The PDK used here is IHP SG13G2 with a modified .lib file: the timing, capacitance and power values were changed, while the .lef, .gds and wire RC files are unchanged. All results below are for the modified .lib, and differ from what the original PDK gives.

--- config.mk ---
export PLATFORM = ihp-sg13g2
export DESIGN_NAME = apb_master_fsm
export DESIGN_NICKNAME = d
export VERILOG_FILES = /design/src/rtl/apb_master_fsm.sv
export SDC_FILE = /design/constraint.sdc
export NUM_CORES = 1
export LEC_CHECK = 0
export ABC_AREA = 1
export BUFFER_PORTS_ARGS = -buffer_cell sg13g2_buf_1
export CAP_MARGIN = 10
export CORE_MARGIN = 24
export CORE_UTILIZATION = 49
export DETAILED_ROUTE_END_ITERATION = 7
export GPL_TIMING_DRIVEN = 0
export LIB_FILES = /design/modified/sg13g2_stdcell_typ_1p20V_25C.lib
export PLACE_DENSITY = 0.8
export SLEW_MARGIN = 20
export SYNTH_ARGS = -nofsm -noshare
export SYNTH_HDL_FRONTEND = slang
export SYNTH_SLANG_ARGS = --single-unit
--- constraint.sdc ---
create_clock -name aclk -period 1.2 [get_ports aclk]
set_input_delay 0.06 -clock aclk [delete_from_list [all_inputs] [get_ports aclk]]
set_output_delay 0.06 -clock aclk [all_outputs]
set_load 0.005 [all_outputs]
--- src/rtl/apb_master_fsm.sv ---
// apb_master_fsm: turns one AXI-Lite front-end command into one APB transfer (IDLE/SETUP/ACCESS/RESP).
// Latency: handshake at edge N -> SETUP N+1, ACCESS N+2, rsp_valid N+3 at the earliest (4 cycles per transaction minimum).
// Backpressure: cmd_ready only in IDLE, response held until rsp_ready; `APB_TIMEOUT_EN adds an ACCESS watchdog.
module apb_master_fsm #(
    parameter int ADDR_WIDTH     = 32,
    parameter int DATA_WIDTH     = 32,
    parameter int TIMEOUT_CYCLES = 16
) (
    input  logic                    aclk,
    input  logic                    areset,
    input  logic                    cmd_valid,
    output logic                    cmd_ready,
    input  logic                    cmd_write,
    input  logic [ADDR_WIDTH-1:0]   cmd_addr,
    input  logic [DATA_WIDTH-1:0]   cmd_wdata,
    input  logic [DATA_WIDTH/8-1:0] cmd_wstrb,
    input  logic [2:0]              cmd_prot,
    output logic                    rsp_valid,
    input  logic                    rsp_ready,
    output logic [DATA_WIDTH-1:0]   rsp_rdata,
    output logic [1:0]              rsp_resp,
    output logic [ADDR_WIDTH-1:0]   paddr,
    output logic [DATA_WIDTH-1:0]   pwdata,
    output logic [DATA_WIDTH/8-1:0] pstrb,
    output logic [2:0]              pprot,
    output logic                    psel,
    output logic                    penable,
    output logic                    pwrite,
    input  logic [DATA_WIDTH-1:0]   prdata,
    input  logic                    pready,
    input  logic                    pslverr
);

    localparam int STRB_WIDTH = DATA_WIDTH / 8;

    typedef enum logic [1:0] {IDLE, SETUP, ACCESS, RESP} state_t;

    typedef struct packed {
        logic [ADDR_WIDTH-1:0] addr;
        logic                  write;
        logic [DATA_WIDTH-1:0] wdata;
        logic [STRB_WIDTH-1:0] strb;
        logic [2:0]            prot;
    } req_t;

    typedef struct packed {
        logic [DATA_WIDTH-1:0] rdata;
        logic [1:0]            resp;
    } rsp_t;

    state_t state_q, state_d;
    req_t   req_q, req_d;
    rsp_t   rsp_q, rsp_d;
    logic   psel_q, psel_d;
    logic   penable_q, penable_d;
    logic   cmd_ready_q, cmd_ready_d;
    logic   rsp_valid_q, rsp_valid_d;

`ifdef APB_TIMEOUT_EN
    localparam int TIMER_WIDTH = $clog2(TIMEOUT_CYCLES + 1);
    localparam logic [TIMER_WIDTH-1:0] TIMER_LIMIT = TIMER_WIDTH'(TIMEOUT_CYCLES);

    logic [TIMER_WIDTH-1:0] timer_q, timer_d;
    logic                   timer_expired;

    assign timer_expired = (timer_q == TIMER_LIMIT);
`endif

    always_comb begin
        state_d = state_q;
        req_d   = req_q;
        rsp_d   = rsp_q;

        case (state_q)
            IDLE: begin
                if (cmd_valid && cmd_ready_q) begin
                    req_d.addr  = cmd_addr;
                    req_d.write = cmd_write;
                    req_d.wdata = cmd_wdata;
                    req_d.strb  = cmd_write ? cmd_wstrb : '0;
                    req_d.prot  = cmd_prot;
                    state_d     = SETUP;
                end
            end
            SETUP: state_d = ACCESS;
            ACCESS: begin
                // prdata/pslverr only mean anything on the completing beat
                if (psel_q && penable_q && pready) begin
                    rsp_d.rdata = req_q.write ? '0 : prdata;
                    rsp_d.resp  = pslverr ? 2'b10 : 2'b00;
                    state_d     = RESP;
                end
`ifdef APB_TIMEOUT_EN
                else if (timer_expired) begin
                    rsp_d.rdata = '0;
                    rsp_d.resp  = 2'b10;
                    state_d     = RESP;
                end
`endif
            end
            RESP: begin
                if (rsp_ready) state_d = IDLE;
            end
            default: state_d = IDLE;
        endcase

        // Outputs are decoded from the next state so they are registered but line up with it.
        psel_d      = (state_d == SETUP) || (state_d == ACCESS);
        penable_d   = (state_d == ACCESS);
        cmd_ready_d = (state_d == IDLE);
        rsp_valid_d = (state_d == RESP);
    end

`ifdef APB_TIMEOUT_EN
    always_comb begin
        timer_d = '0;
        if (state_q == ACCESS && state_d == ACCESS) timer_d = timer_q + 1'b1;
    end
`endif

    always_ff @(posedge aclk) begin
        if (areset) begin
            state_q     <= IDLE;
            req_q       <= '0;
            rsp_q       <= '0;
            psel_q      <= 1'b0;
            penable_q   <= 1'b0;
            cmd_ready_q <= 1'b0;
            rsp_valid_q <= 1'b0;
`ifdef APB_TIMEOUT_EN
            timer_q     <= '0;
`endif
        end else begin
            state_q     <= state_d;
            req_q       <= req_d;
            rsp_q       <= rsp_d;
            psel_q      <= psel_d;
            penable_q   <= penable_d;
            cmd_ready_q <= cmd_ready_d;
            rsp_valid_q <= rsp_valid_d;
`ifdef APB_TIMEOUT_EN
            timer_q     <= timer_d;
`endif
        end
    end

    assign cmd_ready = cmd_ready_q;
    assign rsp_valid = rsp_valid_q;
    assign rsp_rdata = rsp_q.rdata;
    assign rsp_resp  = rsp_q.resp;
    assign paddr     = req_q.addr;
    assign pwrite    = req_q.write;
    assign pwdata    = req_q.wdata;
    assign pstrb     = req_q.strb;
    assign pprot     = req_q.prot;
    assign psel      = psel_q;
    assign penable   = penable_q;

endmodule

--- ihp-sg13g2_excerpts/config.mk ---
# Excerpt of ihp-sg13g2/config.mk
# A value set with ?= is a default, which the design's own settings replace.
export DONT_USE_CELLS += \
sg13g2_lgcp_1 \
sg13g2_sighold \
sg13g2_slgcp_1 \
sg13g2_dfrbp_2
export CORE_MARGIN ?= 17.5
export PLACE_DENSITY ?= 0.65
export MIN_ROUTING_LAYER    ?= Metal2
export MAX_ROUTING_LAYER    ?= Metal5
--- ihp-sg13g2_excerpts/tech.lef ---
# Excerpt of ihp-sg13g2/lef/sg13g2_tech.lef
LAYER Metal2
  TYPE ROUTING ;
  DIRECTION VERTICAL ;
  PITCH 0.48 ;
  WIDTH 0.20 ;
END Metal2
LAYER Metal3
  TYPE ROUTING ;
  DIRECTION HORIZONTAL ;
  PITCH 0.42 ;
  WIDTH 0.20 ;
END Metal3
LAYER Metal4
  TYPE ROUTING ;
  DIRECTION VERTICAL ;
  PITCH 0.48 ;
  WIDTH 0.20 ;
END Metal4
LAYER Metal5
  TYPE ROUTING ;
  DIRECTION HORIZONTAL ;
  PITCH 0.42 ;
  WIDTH 0.20 ;
END Metal5
# Excerpt of ihp-sg13g2/lef/sg13g2_stdcell.lef
SITE CoreSite
  CLASS CORE ;
  SIZE 0.48 BY 3.78 ;
END CoreSite
--- ihp-sg13g2_excerpts/setRC.tcl ---
# Excerpt of ihp-sg13g2/setRC.tcl
# kohm/um and pF/um, for estimates until the routed wires are extracted.
set_layer_rc -layer Metal2 -resistance 2.53519E-03 -capacitance 1.69121E-04
set_layer_rc -layer Metal3 -resistance 1.54329E-03 -capacitance 1.82832E-04
set_layer_rc -layer Metal4 -resistance 6.31424E-04 -capacitance 1.66454E-04
set_layer_rc -layer Metal5 -resistance 6.84051E-04 -capacitance 8.57431E-05
set_wire_rc -signal -resistance 2.07259E-03 -capacitance 1.73072E-04
set_wire_rc -clock -resistance 2.48603E-03 -capacitance 1.44812E-04
--- ihp-sg13g2_excerpts/modified/cells.lib ---
/* modified .lib: these are not the original PDK's values */
/* An excerpt, not the whole library; the values are the modified ones that the flow read. Cells:
   for some kinds of gate, the type with the most total area after synthesis of run 1. Some cells of
   the worst setup path after layout of run 1 are included. Delay tables are given for some arcs of
   that path, cut to the rows and columns near its slews and loads. Further tables are examples,
   with their first few index points only. Other cells, attributes and tables are omitted. */
/* /design/modified/sg13g2_stdcell_typ_1p20V_25C.lib (modified) */
library (sg13g2_stdcell_typ_1p20V_25C) {
  delay_model : table_lookup;
  capacitive_load_unit (1,pf);
  leakage_power_unit : "1pW";
  time_unit : "1ns";
  voltage_unit : "1V";
  nom_voltage : 1.2;
  power_lut_template (POWER_7x7ds1) {
    variable_1 : input_transition_time;
    variable_2 : total_output_net_capacitance;
  }
  lu_table_template (TIMING_DELAY_7x7ds1) {
    variable_1 : input_net_transition;
    variable_2 : total_output_net_capacitance;
  }
  power_lut_template (passive_POWER_7x1ds1) {
    variable_1 : input_transition_time;
  }
  cell (sg13g2_buf_8) {
    area : 23.5872;
    cell_leakage_power : 623.421;
    pin (X) {
      direction : "output";
      function : "A";
      timing () {
        related_pin : "A";
        timing_sense : positive_unate;
        timing_type : combinational;
        cell_rise (TIMING_DELAY_7x7ds1) {
          index_1 ("0.0186, 0.0966");
          index_2 ("0.001, 0.1872");
          values ( \
            "0.0659271, 0.151879", \
            "0.110541, 0.19788" \
          );
        }
        cell_fall (TIMING_DELAY_7x7ds1) {
          index_1 ("0.0186, 0.0966, 0.174");
          index_2 ("0.001, 0.1872");
          values ( \
            "0.0743881, 0.151729", \
            "0.118234, 0.197002", \
            "0.147426, 0.228748" \
          );
        }
      }
    }
    pin (A) {
      direction : "input";
      capacitance : 0.00693828;
      rise_capacitance : 0.00705417;
      fall_capacitance : 0.0068224;
    }
  }
  cell (sg13g2_dfrbpq_1) {
    area : 48.9888;
    cell_leakage_power : 770.879;
    pin (Q) {
      direction : "output";
      function : "IQ";
    }
    pin (CLK) {
      direction : "input";
      capacitance : 0.00246502;
      rise_capacitance : 0.00264272;
      fall_capacitance : 0.00225769;
      internal_power () {
        rise_power (passive_POWER_7x1ds1) {
          index_1 ("0.0186, 0.0966, 0.174");
          values ( \
            "0.0212099, 0.0204682, 0.0205188" \
          );
        }
      }
    }
    pin (D) {
      direction : "input";
      capacitance : 0.00126346;
      rise_capacitance : 0.00125448;
      fall_capacitance : 0.00127245;
    }
    pin (RESET_B) {
      direction : "input";
      capacitance : 0.00452713;
      rise_capacitance : 0.00453597;
      fall_capacitance : 0.00451976;
    }
    ff (IQ,IQN) {
      clear : "RESET_B'";
      clocked_on : "CLK";
      next_state : "D";
    }
  }
  cell (sg13g2_dfrbpq_2) {
    area : 50.8032;
    pin (Q) {
      direction : "output";
      function : "IQ";
      timing () {
        related_pin : "CLK";
        timing_sense : non_unate;
        timing_type : rising_edge;
        cell_rise (TIMING_DELAY_7x7ds1) {
          index_1 ("0.0186, 0.0966");
          index_2 ("0.001, 0.0468");
          values ( \
            "0.246194, 0.35169", \
            "0.301391, 0.406874" \
          );
        }
      }
    }
    pin (CLK) {
      direction : "input";
      capacitance : 0.00247336;
      rise_capacitance : 0.00265137;
      fall_capacitance : 0.00226568;
    }
    pin (D) {
      direction : "input";
      capacitance : 0.00126672;
      rise_capacitance : 0.00125786;
      fall_capacitance : 0.00127558;
    }
    pin (RESET_B) {
      direction : "input";
      capacitance : 0.00456634;
      rise_capacitance : 0.00457556;
      fall_capacitance : 0.00455866;
    }
    ff (IQ,IQN) {
      clear : "RESET_B'";
      clocked_on : "CLK";
      next_state : "D";
    }
  }
  cell (sg13g2_inv_1) {
    area : 5.4432;
    cell_leakage_power : 91.3546;
    pin (Y) {
      direction : "output";
      function : "!(A)";
    }
    pin (A) {
      direction : "input";
      capacitance : 0.00237998;
      rise_capacitance : 0.00242294;
      fall_capacitance : 0.00233704;
    }
  }
  cell (sg13g2_inv_2) {
    area : 7.2576;
    pin (Y) {
      direction : "output";
      function : "!(A)";
      timing () {
        related_pin : "A";
        timing_sense : negative_unate;
        timing_type : combinational;
        cell_fall (TIMING_DELAY_7x7ds1) {
          index_1 ("0.0186, 0.0966");
          index_2 ("0.001, 0.0468, 0.078");
          values ( \
            "0.0266463, 0.110367, 0.16348", \
            "0.0526959, 0.180563, 0.238762" \
          );
        }
      }
    }
    pin (A) {
      direction : "input";
      capacitance : 0.00471015;
      rise_capacitance : 0.00479441;
      fall_capacitance : 0.00462588;
    }
  }
  cell (sg13g2_nand2_1) {
    area : 7.2576;
    cell_leakage_power : 60.9342;
    pin (Y) {
      direction : "output";
      function : "!(A*B)";
      timing () {
        related_pin : "A";
        timing_sense : negative_unate;
        timing_type : combinational;
        cell_rise (TIMING_DELAY_7x7ds1) {
          index_1 ("0.0186, 0.0966");
          index_2 ("0.001, 0.0234");
          values ( \
            "0.0236267, 0.0903347", \
            "0.0454538, 0.134694" \
          );
        }
      }
      internal_power () {
        related_pin : "B";
        rise_power (POWER_7x7ds1) {
          index_1 ("0.0186, 0.0966, 0.174");
          index_2 ("0.001, 0.0234");
          values ( \
            "0.00209078, 0.00224892", \
            "0.00192727, 0.00210301", \
            "0.00205197, 0.00203692" \
          );
        }
      }
    }
    pin (A) {
      direction : "input";
      capacitance : 0.00245304;
      rise_capacitance : 0.00248849;
      fall_capacitance : 0.00241759;
    }
    pin (B) {
      direction : "input";
      capacitance : 0.0025314;
      rise_capacitance : 0.00263163;
      fall_capacitance : 0.00243117;
    }
  }
  cell (sg13g2_nor2_1) {
    area : 7.2576;
    cell_leakage_power : 85.4112;
    pin (Y) {
      direction : "output";
      function : "!(A+B)";
      internal_power () {
        related_pin : "B";
        rise_power (POWER_7x7ds1) {
          index_1 ("0.0186, 0.0966, 0.174");
          index_2 ("0.001, 0.0234");
          values ( \
            "0.00360701, 0.00428166", \
            "0.00347231, 0.00387265", \
            "0.00372113, 0.00383694" \
          );
        }
      }
    }
    pin (A) {
      direction : "input";
      capacitance : 0.00212848;
      rise_capacitance : 0.00210853;
      fall_capacitance : 0.00214843;
    }
    pin (B) {
      direction : "input";
      capacitance : 0.00204334;
      rise_capacitance : 0.00209494;
      fall_capacitance : 0.00199174;
    }
  }
  cell (sg13g2_nor2_2) {
    area : 10.8864;
    pin (Y) {
      direction : "output";
      function : "!(A+B)";
      timing () {
        related_pin : "A";
        timing_sense : negative_unate;
        timing_type : combinational;
        cell_fall (TIMING_DELAY_7x7ds1) {
          index_1 ("0.0186, 0.0966");
          index_2 ("0.001, 0.0234");
          values ( \
            "0.022699, 0.0487842", \
            "0.0469343, 0.0882874" \
          );
        }
      }
    }
    pin (A) {
      direction : "input";
      capacitance : 0.00406232;
      rise_capacitance : 0.00403032;
      fall_capacitance : 0.00409433;
    }
    pin (B) {
      direction : "input";
      capacitance : 0.00392302;
      rise_capacitance : 0.00402578;
      fall_capacitance : 0.00382026;
    }
  }
  cell (sg13g2_tiehi) {
    area : 7.2576;
    cell_leakage_power : 51.0982;
    pin (L_HI) {
      direction : "output";
      function : "1";
    }
  }
}
# results with the modified .lib
# --- The excerpt's cells in the synthesized netlist of run 1 ---
synth_cell_usage:
  columns: ["cell_type", "n", "area_um2"]
  rows:
  - ["dfrbpq_1", 111, 5437.8]
  - ["nor2_1", 185, 1342.7]
  - ["nand2_1", 37, 268.5]
  - ["buf_8", 11, 259.5]
  - ["inv_1", 9, 49.0]
  - ["nor2_2", 2, 21.8]
  - ["inv_2", 2, 14.5]
  - ["tiehi", 1, 7.3]
  - ["types not in the excerpt (10)", 178, 2041.2]
  - ["total", 536, 9442.1]

# --- Worst setup path after layout of run 1, arc by arc ---
# Extracted parasitics: loads include the wires, and delays are computed at the effective capacitance, not at the whole load.
layout_launch:
  path_kind: "flip-flop to flip-flop"
  launch_clk_at_ns: 0.3164
layout_path_arcs:
  columns: ["cell_type", "pins", "edges", "wire_delay_in_ns", "input_transition_ns", "fanout", "load_cap_pF", "arc_delay_ns"]
  rows:
  - ["dfrbpq_2", "CLK->Q", "rise->rise", 0.0000, 0.0340, 2, 0.0125, 0.2835]
  - ["inv_2", "A->Y", "rise->fall", 0.0001, 0.0574, 3, 0.0105, 0.0615]
  - ["nand2_1", "A->Y", "fall->rise", 0.0000, 0.0428, 1, 0.0050, 0.0436]
  - ["nor2_2", "A->Y", "rise->fall", 0.0000, 0.0397, 1, 0.0077, 0.0383]
  - ["buf_8", "A->X", "fall->fall", 0.0001, 0.0253, 2, 0.0114, 0.0825]
  - ["buf_8", "A->X", "fall->fall", 0.0001, 0.0237, 8, 0.0649, 0.1033]
  - ["inv_8", "A->Y", "fall->rise", 0.0013, 0.0456, 6, 0.0394, 0.0571]
  - ["buf_8", "A->X", "rise->rise", 0.0005, 0.0477, 3, 0.0266, 0.0943]
  - ["buf_8", "A->X", "rise->rise", 0.0008, 0.0322, 8, 0.0390, 0.0911]
  - ["nor2b_1", "A->Y", "rise->fall", 0.0003, 0.0379, 1, 0.0078, 0.0430]
  - ["nor3_2", "C->Y", "fall->rise", 0.0001, 0.0356, 1, 0.0201, 0.1326]
layout_path_end:
  t_arrival_ns: 1.3513
  required_ns: 1.3005
  slack_ns: -0.0508

# results with the modified .lib
==> results of run 1 <==
[metrics by stage]
stage | area, µm² | std cells | TNS [ns] | hold slack (ns) | power (mW)
floorplan | 10200 | 646 | 0 | 0.183 | 10.8
global placement | 11800 | 863 | 0 | 0.252 | 11.2
detailed placement | 12100 | 901 | -28.16 | 0.253 | 11.2
CTS | 14800 | 1022 | -0.00588 | 0.00170 | 15.5
global route | 15200 | 1025 | -2.29 | 0.0355 | 16.0
finish | 15200 | 1025 | -0.140 | 0.0378 | 15.7
[timing repair]
item | 4_1_cts | 5_1_grt
hold buffers | 101 | 2
setup buffers | 2 | 1
endpoints found under the hold margin | 100 | 2
pin swaps | 1 | 9
resized for setup | 58 | 56
endpoints found under the setup margin | 98 | 87
[routing by layer]
| metal | share of wire, % | vias to the layer above | GRT usage (%) |
|---|---|---|---|
| Metal5 | 0 | - | 0 |
| Metal3 | 41 | 181 | 15.7 |
| Metal4 | 4.2 | 0 | 0.196 |
| Metal2 | 55 | 2507 | 28.7 |
| Metal1 | - | 2673 | - |
[registers in the layout (all words and copies together) (netlist names)]
| register | count |
|---|---|
| pprot | 3 |
| pstrb | 4 |
| cmd_ready | 1 |
| penable | 1 |
| paddr | 32 |
| rsp_rdata | 32 |
| state_q | 2 |
| rsp_resp | 1 |
| pwrite | 1 |
| pwdata | 32 |
| rsp_valid | 1 |
| psel | 1 |
[placed cells by master, fill, tap and decap left out, types with 3 or more instances in the layout]
cell type / instances
inv_1: 9
dlygate4sd3_1: 103
nor2_2: 17
inv_2: 3
tiehi: 111
nor2b_2: 6
buf_4: 9
nor2b_1: 30
buf_16: 23
nor2_1: 170
dfrbpq_1: 109
nand2_1: 37
buf_1: 247
nor3_1: 37
buf_8: 24
nor3_2: 72
buf_2: 11
[layout make-up]
cell class	count	area [µm²]
multi-input cells	372	3570
flip-flops and latches	111	5440
repair buffers	361	3980
fillers	676	3650
clock inverters	1	5.44
inverters	12	83.5
plain buffers	39	590
tie cells	112	813
clock buffers	17	749
[power breakdown]
group	internal (mW)	total [mW]	switching [mW]
Combinational	0.985	1.46	0.474
Clock	3.09	4.06	0.970
Sequential	10.1	10.2	0.0609
[path summary, 6_finish.rpt]
check | start | slack, ns | cells past startpoint | endpoint
max | state_q[0] | -0.05 | 10 | rsp_rdata[15]
min | rsp_ready | 0.04 | 4 | rsp_valid
max reg2reg | state_q[0] | -0.05 | 10 | rsp_rdata[15]
min reg2reg | rsp_rdata[30] | 0.39 | 2 | rsp_rdata[30]
[worst max-delay path, cell delays in order, from the launching register on]
cell,delay [ns]
dfrbpq_2,0.28
inv_2,0.06
nand2_1,0.04
nor2_2,0.04
buf_8,0.08
buf_8,0.10
inv_8,0.06
buf_8,0.09
buf_8,0.09
nor2b_1,0.04
nor3_2,0.13
[cells by family after synthesis]
group,count (synthesis)
buffers and inverters,51
DFF,111
other,2
and+or+nand+nor,372
==> impl_metrics.toml, run 1 <==
[status]
run_status = "finished, violations left"
violations_in_the_final_reports = "fanout limit, setup timing"

[floorplan]
n_tap_cell = 0
die_w_um = 187
chipHeight_um = 187
die_footprint_um2 = 34900
initial_utilization_pct = 50.0
fp.coreArea_um2 = 18900
core.rowCount = 36
pin_count = 220

[synth]
yosys-top-cells-count = "nor2_1 (185), dfrbpq_1 (111), nor3_2 (59), nor3_1 (50), nand2_1 (37)"
combinational_family_with_the_most_area_after_synthesis = "simple AND/OR/NAND/NOR gates"
fraction_of_the_yosys_area_taken_by_sequential_cells_pct = 57.6
yosysTopAreaCellShare_pct = 57.6
multiplexer_share_of_the_synthesized_area_pct = 0
synthXorXnorAreaFrac_pct = 0
distinct_cell_type_count_of_the_synthesized_netlist = 18
top_post_synthesis_cells_by_area = "dfrbpq_1 (58%), nor2_1 (14%), nor3_2 (10%)"
synth_compound_gate_area_share_pct = 0
synth_warnings = 1
synthesized_area_fraction_occupied_by_and_or_nand_nor_cells_pct = 36.0
netlist_area_before_placement_um2 = 9440
synth_cells = 536
count_leader_synth = "nor2_1"
synth-main-ff-cell = "dfrbpq_1"
syn_avg_cell_area_um2 = 17.6
postSynthRegisterBits = 111
synth_area_leader_cell = "dfrbpq_1"

[clock_tree]
worst_setup_hold_path_clk_slew_ns = 0.04
ctsLongestPathBuffers = 2
cts_num_sinks = 111
insertion_delay_ns = 0.32
tritoncts_clock_tree = "built"
clock_root_cell = "buf_8"
tritoncts.num_buffers = 17
cts.htree.levels = 4

[timing]
rsz0062_at_grt = "yes"
timing_hold_violations_final = 0
final_cycle_utilization_of_the_critical_path_pct = 104
setup-violations-final = 8
tightest_slew_ns = 0.290
max_fclk_mhz = 800
fin_skew_ns = 0.00885
report.final.slew_viol_count = 0
maxSlewHeadroom_pct = 88.4
final.min_clock_period_ns = 1.25
fin_ws_ns = -0.0508
max_fanout_violation_count = 1

[critical_path]
worst-endpoint-required_ns = 1.30
cp.arrival_ns = 1.35
timing.setup.critical_path_class = "reg -> reg"
worstSetupStartpointType = "flop"
cp-end-kind = "flop"
cp_max_fo = 8

[drt]
viasPerCell = 5.23
wl_per_cell_um = 29.4
initialDrtViolationCount = 344
route.final.wire_length_mm = 30.1
metal3RoutedLength_mm = 12.2
metal4_wirelength_mm = 1.26
vias = 5361
drt-pass1-iter-count = 4
metal2_length_mm = 16.6
final_antenna_net_count = 0
detail_route.drc_violations = 0

[global_routing]
first_global_vias = 5397
grt_max_degree = 17
number_of_antenna_violations_at_the_first_check_in_global_routing = 0
grt_overflow = 0
first_pass_grt_wire_length_mm = 40.9
grt.total_usage_pct = 10.8

[job]
cap_violations = 0

[place]
portBuffers = 217
preCtsSetupSlack_ns = -0.414
gp_congestion = 0.580
post-dp-hpwl_mm = 19.4

[final_layout]
final_standard_cell_utilization_of_the_core_pct = 80.7
area.growth.synth_to_final_pct = 61.3
final_net_count = 1136
diodes = 0
final_layout_size_suffix_gt1_share_pct = 16.4

[power]
irDropWorstVdd_mv = 12.1
power.leakage_nw = 373
power_per_cell_area_nw_per_um2 = 1030

[hold_path]
timing.hold.worst.class = "in -> reg"
Power figures use the tool's default switching activity.
==> run 2, diff against run 1 <==
CELL_PAD_IN_SITES_DETAIL_PLACEMENT = 1   (was not set)
CELL_PAD_IN_SITES_GLOBAL_PLACEMENT = 1   (was not set)
CORE_UTILIZATION = 39   (was 49)
PLACE_DENSITY = not set   (was 0.8)
PLACE_DENSITY_LB_ADDON = 0.1   (was not set)
# results with the modified .lib
==> impl_metrics.toml, run 2 (same netlist as run 1, synthesis figures left out) <==
[status]
run_status = "finished, violations left"
violations_in_the_final_reports = "fanout limit, setup timing"

[timing]
timing_hold_violations_final = 0
rsz0062_at_grt = "yes"
max_fanout_violation_count = 1
final_cycle_utilization_of_the_critical_path_pct = 106
setup-violations-final = 39
tightest_slew_ns = 0.262
report.final.slew_viol_count = 0
fin_ws_ns = -0.0698
whs_ns = 0.0559
fin_skew_ns = 0.00453
maxSlewHeadroom_pct = 89.6
final.min_clock_period_ns = 1.27
max_fclk_mhz = 788

[drt]
initialDrtViolationCount = 238
final_antenna_net_count = 0
viasPerCell = 5.15
metal4_wirelength_um = 577
drt-pass1-iter-count = 4
metal2_length_mm = 19.0
vias = 5328
detail_route.drc_violations = 0
route.final.wire_length_mm = 31.8
wl_per_cell_um = 30.7
metal3RoutedLength_mm = 12.3

[clock_tree]
clock_root_cell = "buf_8"
worst_setup_hold_path_clk_slew_ns = 0.04
insertion_delay_ns = 0.33
cts_num_sinks = 111
tritoncts.num_buffers = 17
tritoncts_clock_tree = "built"
ctsLongestPathBuffers = 2
cts.htree.levels = 4

[critical_path]
crit_buf_inv = 5
cp_max_fo = 8
cp.arrival_ns = 1.37
timing.setup.critical_path_class = "reg -> reg"
ff2ff_setup_slack_ns = -0.07
worst-r2r-cell-count = 9
cell_family_with_most_cp_delay = "buffers and inverters"
timing.rr.end = "rsp_rdata[25]"
most_prevalent_standard_cell_on_the_critical_path = "buf_8"
worst-endpoint-required_ns = 1.30
worstSetupStartpointType = "flop"
cp-end-kind = "flop"
timing.critical_path.slowest_cell_delay_ns = 0.28
reg2reg_from = "state_q[0]"
timing.critical_path.slowest_stage_cell = "dfrbpq_2"
worstPathCellList = "inv_2 -> nand2_1 -> nor2_2 -> buf_8 -> buf_16 -> buf_8 -> buf_8 -> nor2_1 -> nor3_1"

[global_routing]
first_global_vias = 5720
grt_overflow = 0
number_of_antenna_violations_at_the_first_check_in_global_routing = 0
grt_max_degree = 17
first_pass_grt_wire_length_mm = 45.1
grt.total_usage_pct = 9.80

[final_layout]
final_net_count = 1146
most-common-layout-cells = "buf_1 (246), tiehi (111), dfrbpq_1 (109)"
fin_cells = 1035
diodes = 0
final_area_um2 = 16000
layout_commonest_cell = "buf_1"
final_layout_size_suffix_gt1_share_pct = 24.1
fillers = 1459
area.growth.synth_to_final_pct = 69.2

[place]
post_dp_cell_area_um2 = 12100
portBuffers = 217
gp_congestion = 0.572
post-dp-hpwl_mm = 21.6
placed_cells = 901
preCtsSetupSlack_ns = -0.528

[power]
p_int_mw = 14.4
power.share.switching_pct = 9.71
clock_power_share_pct = 25.4
irDropWorstVdd_mv = 11.5
power.leakage_nw = 487
combPwrFrac_pct = 10.6
switching_power_mw = 1.55
pwr-share-seq_pct = 63.9
power_per_cell_area_nw_per_um2 = 997

[hold_path]
min-delay-start = "areset"
timing.hold.worst_endpoint = "paddr[25]"
timing.hold.worst.class = "in -> reg"
whs_path_depth = 3

[floorplan]
pin_count = 220
core.rowCount = 40
die_w_um = 204
fp.coreArea_um2 = 23500
n_tap_cell = 0
die_footprint_um2 = 41500
chipHeight_um = 204
initial_utilization_pct = 40.2

[job]
cap_violations = 0
==> run 2: cell type report <==
class                   instances  area (µm²)  area share, %
plain buffers                  39         717           4.49
clock buffers                  17         749           4.69
clock inverters                 1        5.44         0.0341
inverters                      12        87.1          0.545
multi-input cells             372        3830           24.0
flip-flops and latches        111        5440           34.1
tie cells                     112         813           5.09
repair buffers                371        4330           27.1
==> run 2: layer usage <==
| metal | vias to the layer above | share of wire (%) | GRT usage, % |
|---|---|---|---|
| Metal3 | 86 | 39 | 13.8 |
| Metal4 | 0 | 1.8 | 0 |
| Metal2 | 2554 | 60 | 26.9 |
| Metal1 | 2688 | - | - |
| Metal5 | - | 0 | 0 |
==> run 2: power groups by stage <==
stage / clock (mW) / sequential, mW / combinational, mW
after detailed placement: 0 / 10.3 / 0.973
after floorplan: 0 / 10.3 / 0.538
final: 4.05 / 10.2 / 1.69
after global placement: 0 / 10.3 / 0.897
after CTS: 4.10 / 10.2 / 1.42
after global routing: 4.23 / 10.2 / 1.80
==> run 2: how the worst max path moves through the flow <==
stage,from,endpoint,cells past startpoint
finish,state_q[0],rsp_rdata[25],9
global route,state_q[0],paddr[17],9
CTS,state_q[1],pstrb[2],9
detailed placement,state_q[0],paddr[10],9
global placement,state_q[0],paddr[30],6
floorplan,state_q[0],rsp_rdata[1],8
==> run 2: worst min-delay path, stage by stage <==
cell and delay, ns:
buf_1 0.09, buf_1 0.13, nor3_2 0.05
==> run 2: metrics by stage <==
stage	util, %	setup TNS [ns]	power (mW)
finish	67.9	-0.658	15.9
floorplan	-	0	10.8
global placement	50.2	0	11.2
detailed placement	51.4	-39.85	11.2
global route	67.9	-4.67	16.2
CTS	64.1	-0.0864	15.7
==> run 2: repair_timing <==
item	in CTS	in global routing
cloned	0	0
setup buffers	7	4
hold buffers	104	1
resized for setup	80	140
pin swaps	2	42
endpoints found under the hold margin	103	1
setup endpoints to repair	106	97
==> run 3, diff against run 2 <==
ABC_AREA = not set   (was 1)
# results with the modified .lib
==> impl_metrics.toml, run 3 <==
[final_layout]
layout_commonest_cell = "buf_1"
most-common-layout-cells = "buf_1 (271), tiehi (111), dfrbpq_1 (108)"
diodes = 0
final_layout_size_suffix_gt1_share_pct = 14.1
fin_cells = 1054
final_area_um2 = 16300
final_net_count = 1165
area.growth.synth_to_final_pct = 76.6
final_standard_cell_utilization_of_the_core_pct = 70.3

[power]
total_power_mw = 15.7
power_per_cell_area_nw_per_um2 = 964
irDropWorstVdd_mv = 10.7
power.leakage_nw = 452

[drt]
vias = 6173
viasPerCell = 5.86
detail_route.drc_violations = 0
initialDrtViolationCount = 388
wl_per_cell_um = 35.3
drt-pass1-iter-count = 4
route.final.wire_length_mm = 37.2
final_antenna_net_count = 0

[clock_tree]
clock_root_cell = "buf_8"
worst_setup_hold_path_clk_slew_ns = 0.04
cts.htree.levels = 4
insertion_delay_ns = 0.34
ctsLongestPathBuffers = 2
cts_num_sinks = 111
tritoncts.num_buffers = 17
tritoncts_clock_tree = "built"

[floorplan]
pin_count = 220
fp.coreArea_um2 = 23200
chipHeight_um = 202
die_footprint_um2 = 40800
initial_utilization_pct = 39.8
core.rowCount = 40
die_w_um = 202
n_tap_cell = 0

[place]
preCtsSetupSlack_ns = -0.782
portBuffers = 217
post-dp-hpwl_mm = 24.5
gp_congestion = 0.571
placed_cells = 902
post_dp_cell_area_um2 = 12100

[synth]
yosysTopAreaCellShare_pct = 58.8
multiplexer_share_of_the_synthesized_area_pct = 0
netlist_area_before_placement_um2 = 9240
count_leader_synth = "dfrbpq_1"
synth_cells = 515
fraction_of_the_yosys_area_taken_by_sequential_cells_pct = 58.8
distinct_cell_type_count_of_the_synthesized_netlist = 21
synth-main-ff-cell = "dfrbpq_1"
postSynthRegisterBits = 111
yosys-top-cells-count = "dfrbpq_1 (111), a21oi_1 (107), o21ai_1 (107), nand3_1 (70), buf_1 (38)"
combinational_family_with_the_most_area_after_synthesis = "compound AO/OA/AOI/OAI gates"
syn_avg_cell_area_um2 = 17.9
synth_compound_gate_area_share_pct = 21.1
synthesized_area_fraction_occupied_by_and_or_nand_nor_cells_pct = 12.3
top_post_synthesis_cells_by_area = "dfrbpq_1 (59%), a21oi_1 (11%), o21ai_1 (11%)"
synth_warnings = 1
synth_area_leader_cell = "dfrbpq_1"
synthXorXnorAreaFrac_pct = 0.157

[global_routing]
number_of_antenna_violations_at_the_first_check_in_global_routing = 0
grt.total_usage_pct = 11.7
first_pass_grt_wire_length_mm = 53.5
grt_max_degree = 17
grt_overflow = 0
first_global_vias = 6530

[timing]
rsz0062_at_grt = "yes"
max_fanout_violation_count = 1
setup-violations-final = 109
whs_ns = 0.00228
maxSlewHeadroom_pct = 89.7
timing_hold_violations_final = 0
final.min_clock_period_ns = 1.54
final_cycle_utilization_of_the_critical_path_pct = 128
report.final.slew_viol_count = 0
max_fclk_mhz = 651
tightest_slew_ns = 0.258
fin_ws_ns = -0.335
fin_skew_ns = 0.00673
setup_total_negative_slack_ns = -21.07

[status]
run_status = "finished, violations left"
violations_in_the_final_reports = "fanout limit, setup timing"

[job]
cap_violations = 0

[critical_path]
most_prevalent_standard_cell_on_the_critical_path = "buf_8"
cp_max_fo = 6
cell_family_with_most_cp_delay = "buffers and inverters"
cp.arrival_ns = 1.64
worstPathCellList = "buf_1 -> nand4_1 -> buf_8 -> buf_8 -> buf_2 -> o21ai_1 -> a21oi_1"
worst-endpoint-required_ns = 1.31
cp-end-kind = "flop"
worstSetupStartpointType = "flop"
timing.setup.critical_path_class = "reg -> reg"
timing.critical_path.slowest_cell_delay_ns = 0.29
crit_buf_inv = 4
timing.critical_path.slowest_stage_cell = "dfrbpq_2"

[hold_path]
timing.hold.worst.class = "in -> reg"
==> run 3: cell types whose count changed in the layout (fill, tap and decap cells not counted), sizes merged, moves of 36 or more <==
cell   previous run  this run
a21oi             0       107
buf             322       393
nand3             2        70
nand4             0        37
nor2            187         4
nor2b            36         0
nor3            109         1
o21ai             0       107
==> run 3: report_power, final <==
| group | switching [mW] | internal [mW] | total, mW |
|---|---|---|---|
| clock network | 0.989 | 3.10 | 4.09 |
| registers | 0.0478 | 9.94 | 9.99 |
| logic | 0.564 | 1.11 | 1.67 |
==> run 3: final timing paths <==
| check | from | end | slack (ns) | cells past startpoint |
|---|---|---|---|---|
| hold / removal | cmd_wstrb[3] | pstrb[3] | 0.002 | 3 |
| hold reg to reg | pwdata[11] | pwdata[11] | 0.49 | 2 |
| setup reg to reg | state_q[1] | rsp_rdata[3] | -0.34 | 7 |
| setup / recovery | state_q[1] | rsp_rdata[3] | -0.34 | 7 |
==> run 3: logic make-up after synthesis <==
| group | count (synthesis) |
|---|---|
| AO/OA/AOI/OAI | 215 |
| XOR/XNOR | 1 |
| buffers and inverters | 67 |
| flip-flops | 111 |
| other | 2 |
| AND/OR/NAND/NOR | 119 |
==> run 3: metal layers <==
| metal | GRT usage, % | wire length (µm) |
|---|---|---|
| Metal2 | 31.8 | 21400 |
| Metal3 | 16.3 | 14900 |
| Metal4 | 0.340 | 814 |
| Metal5 | 0 | 38 |
==> run 3: what timing repair did <==
| item | 4_1_cts | 5_1_grt |
|---|---|---|
| cloned | 0 | 0 |
| endpoints found under the hold margin | 98 | 0 |
| setup buffers | 23 | 16 |
| hold buffers | 98 | 0 |
| gates resized for setup | 161 | 70 |
| setup endpoints to repair | 110 | 111 |
| pin swaps | 178 | 100 |
==> run 3: tightest hold or removal path, delay by kind of cell <==
kind	cells	cell delay (ns)
AO/OA/AOI/OAI	1	0.10
buffers and inverters	1	0.06
AND/OR/NAND/NOR	1	0.05
==> run 3: cell type report <==
type	instances	area, µm²
fill	1418	6900
clock inverter	1	5.44
multi-input combinational	335	3220
clock buffer	17	749
tie	112	813
sequential	111	5440
inverter	4	36.3
timing repair buffer	414	5040
buffer	60	1020
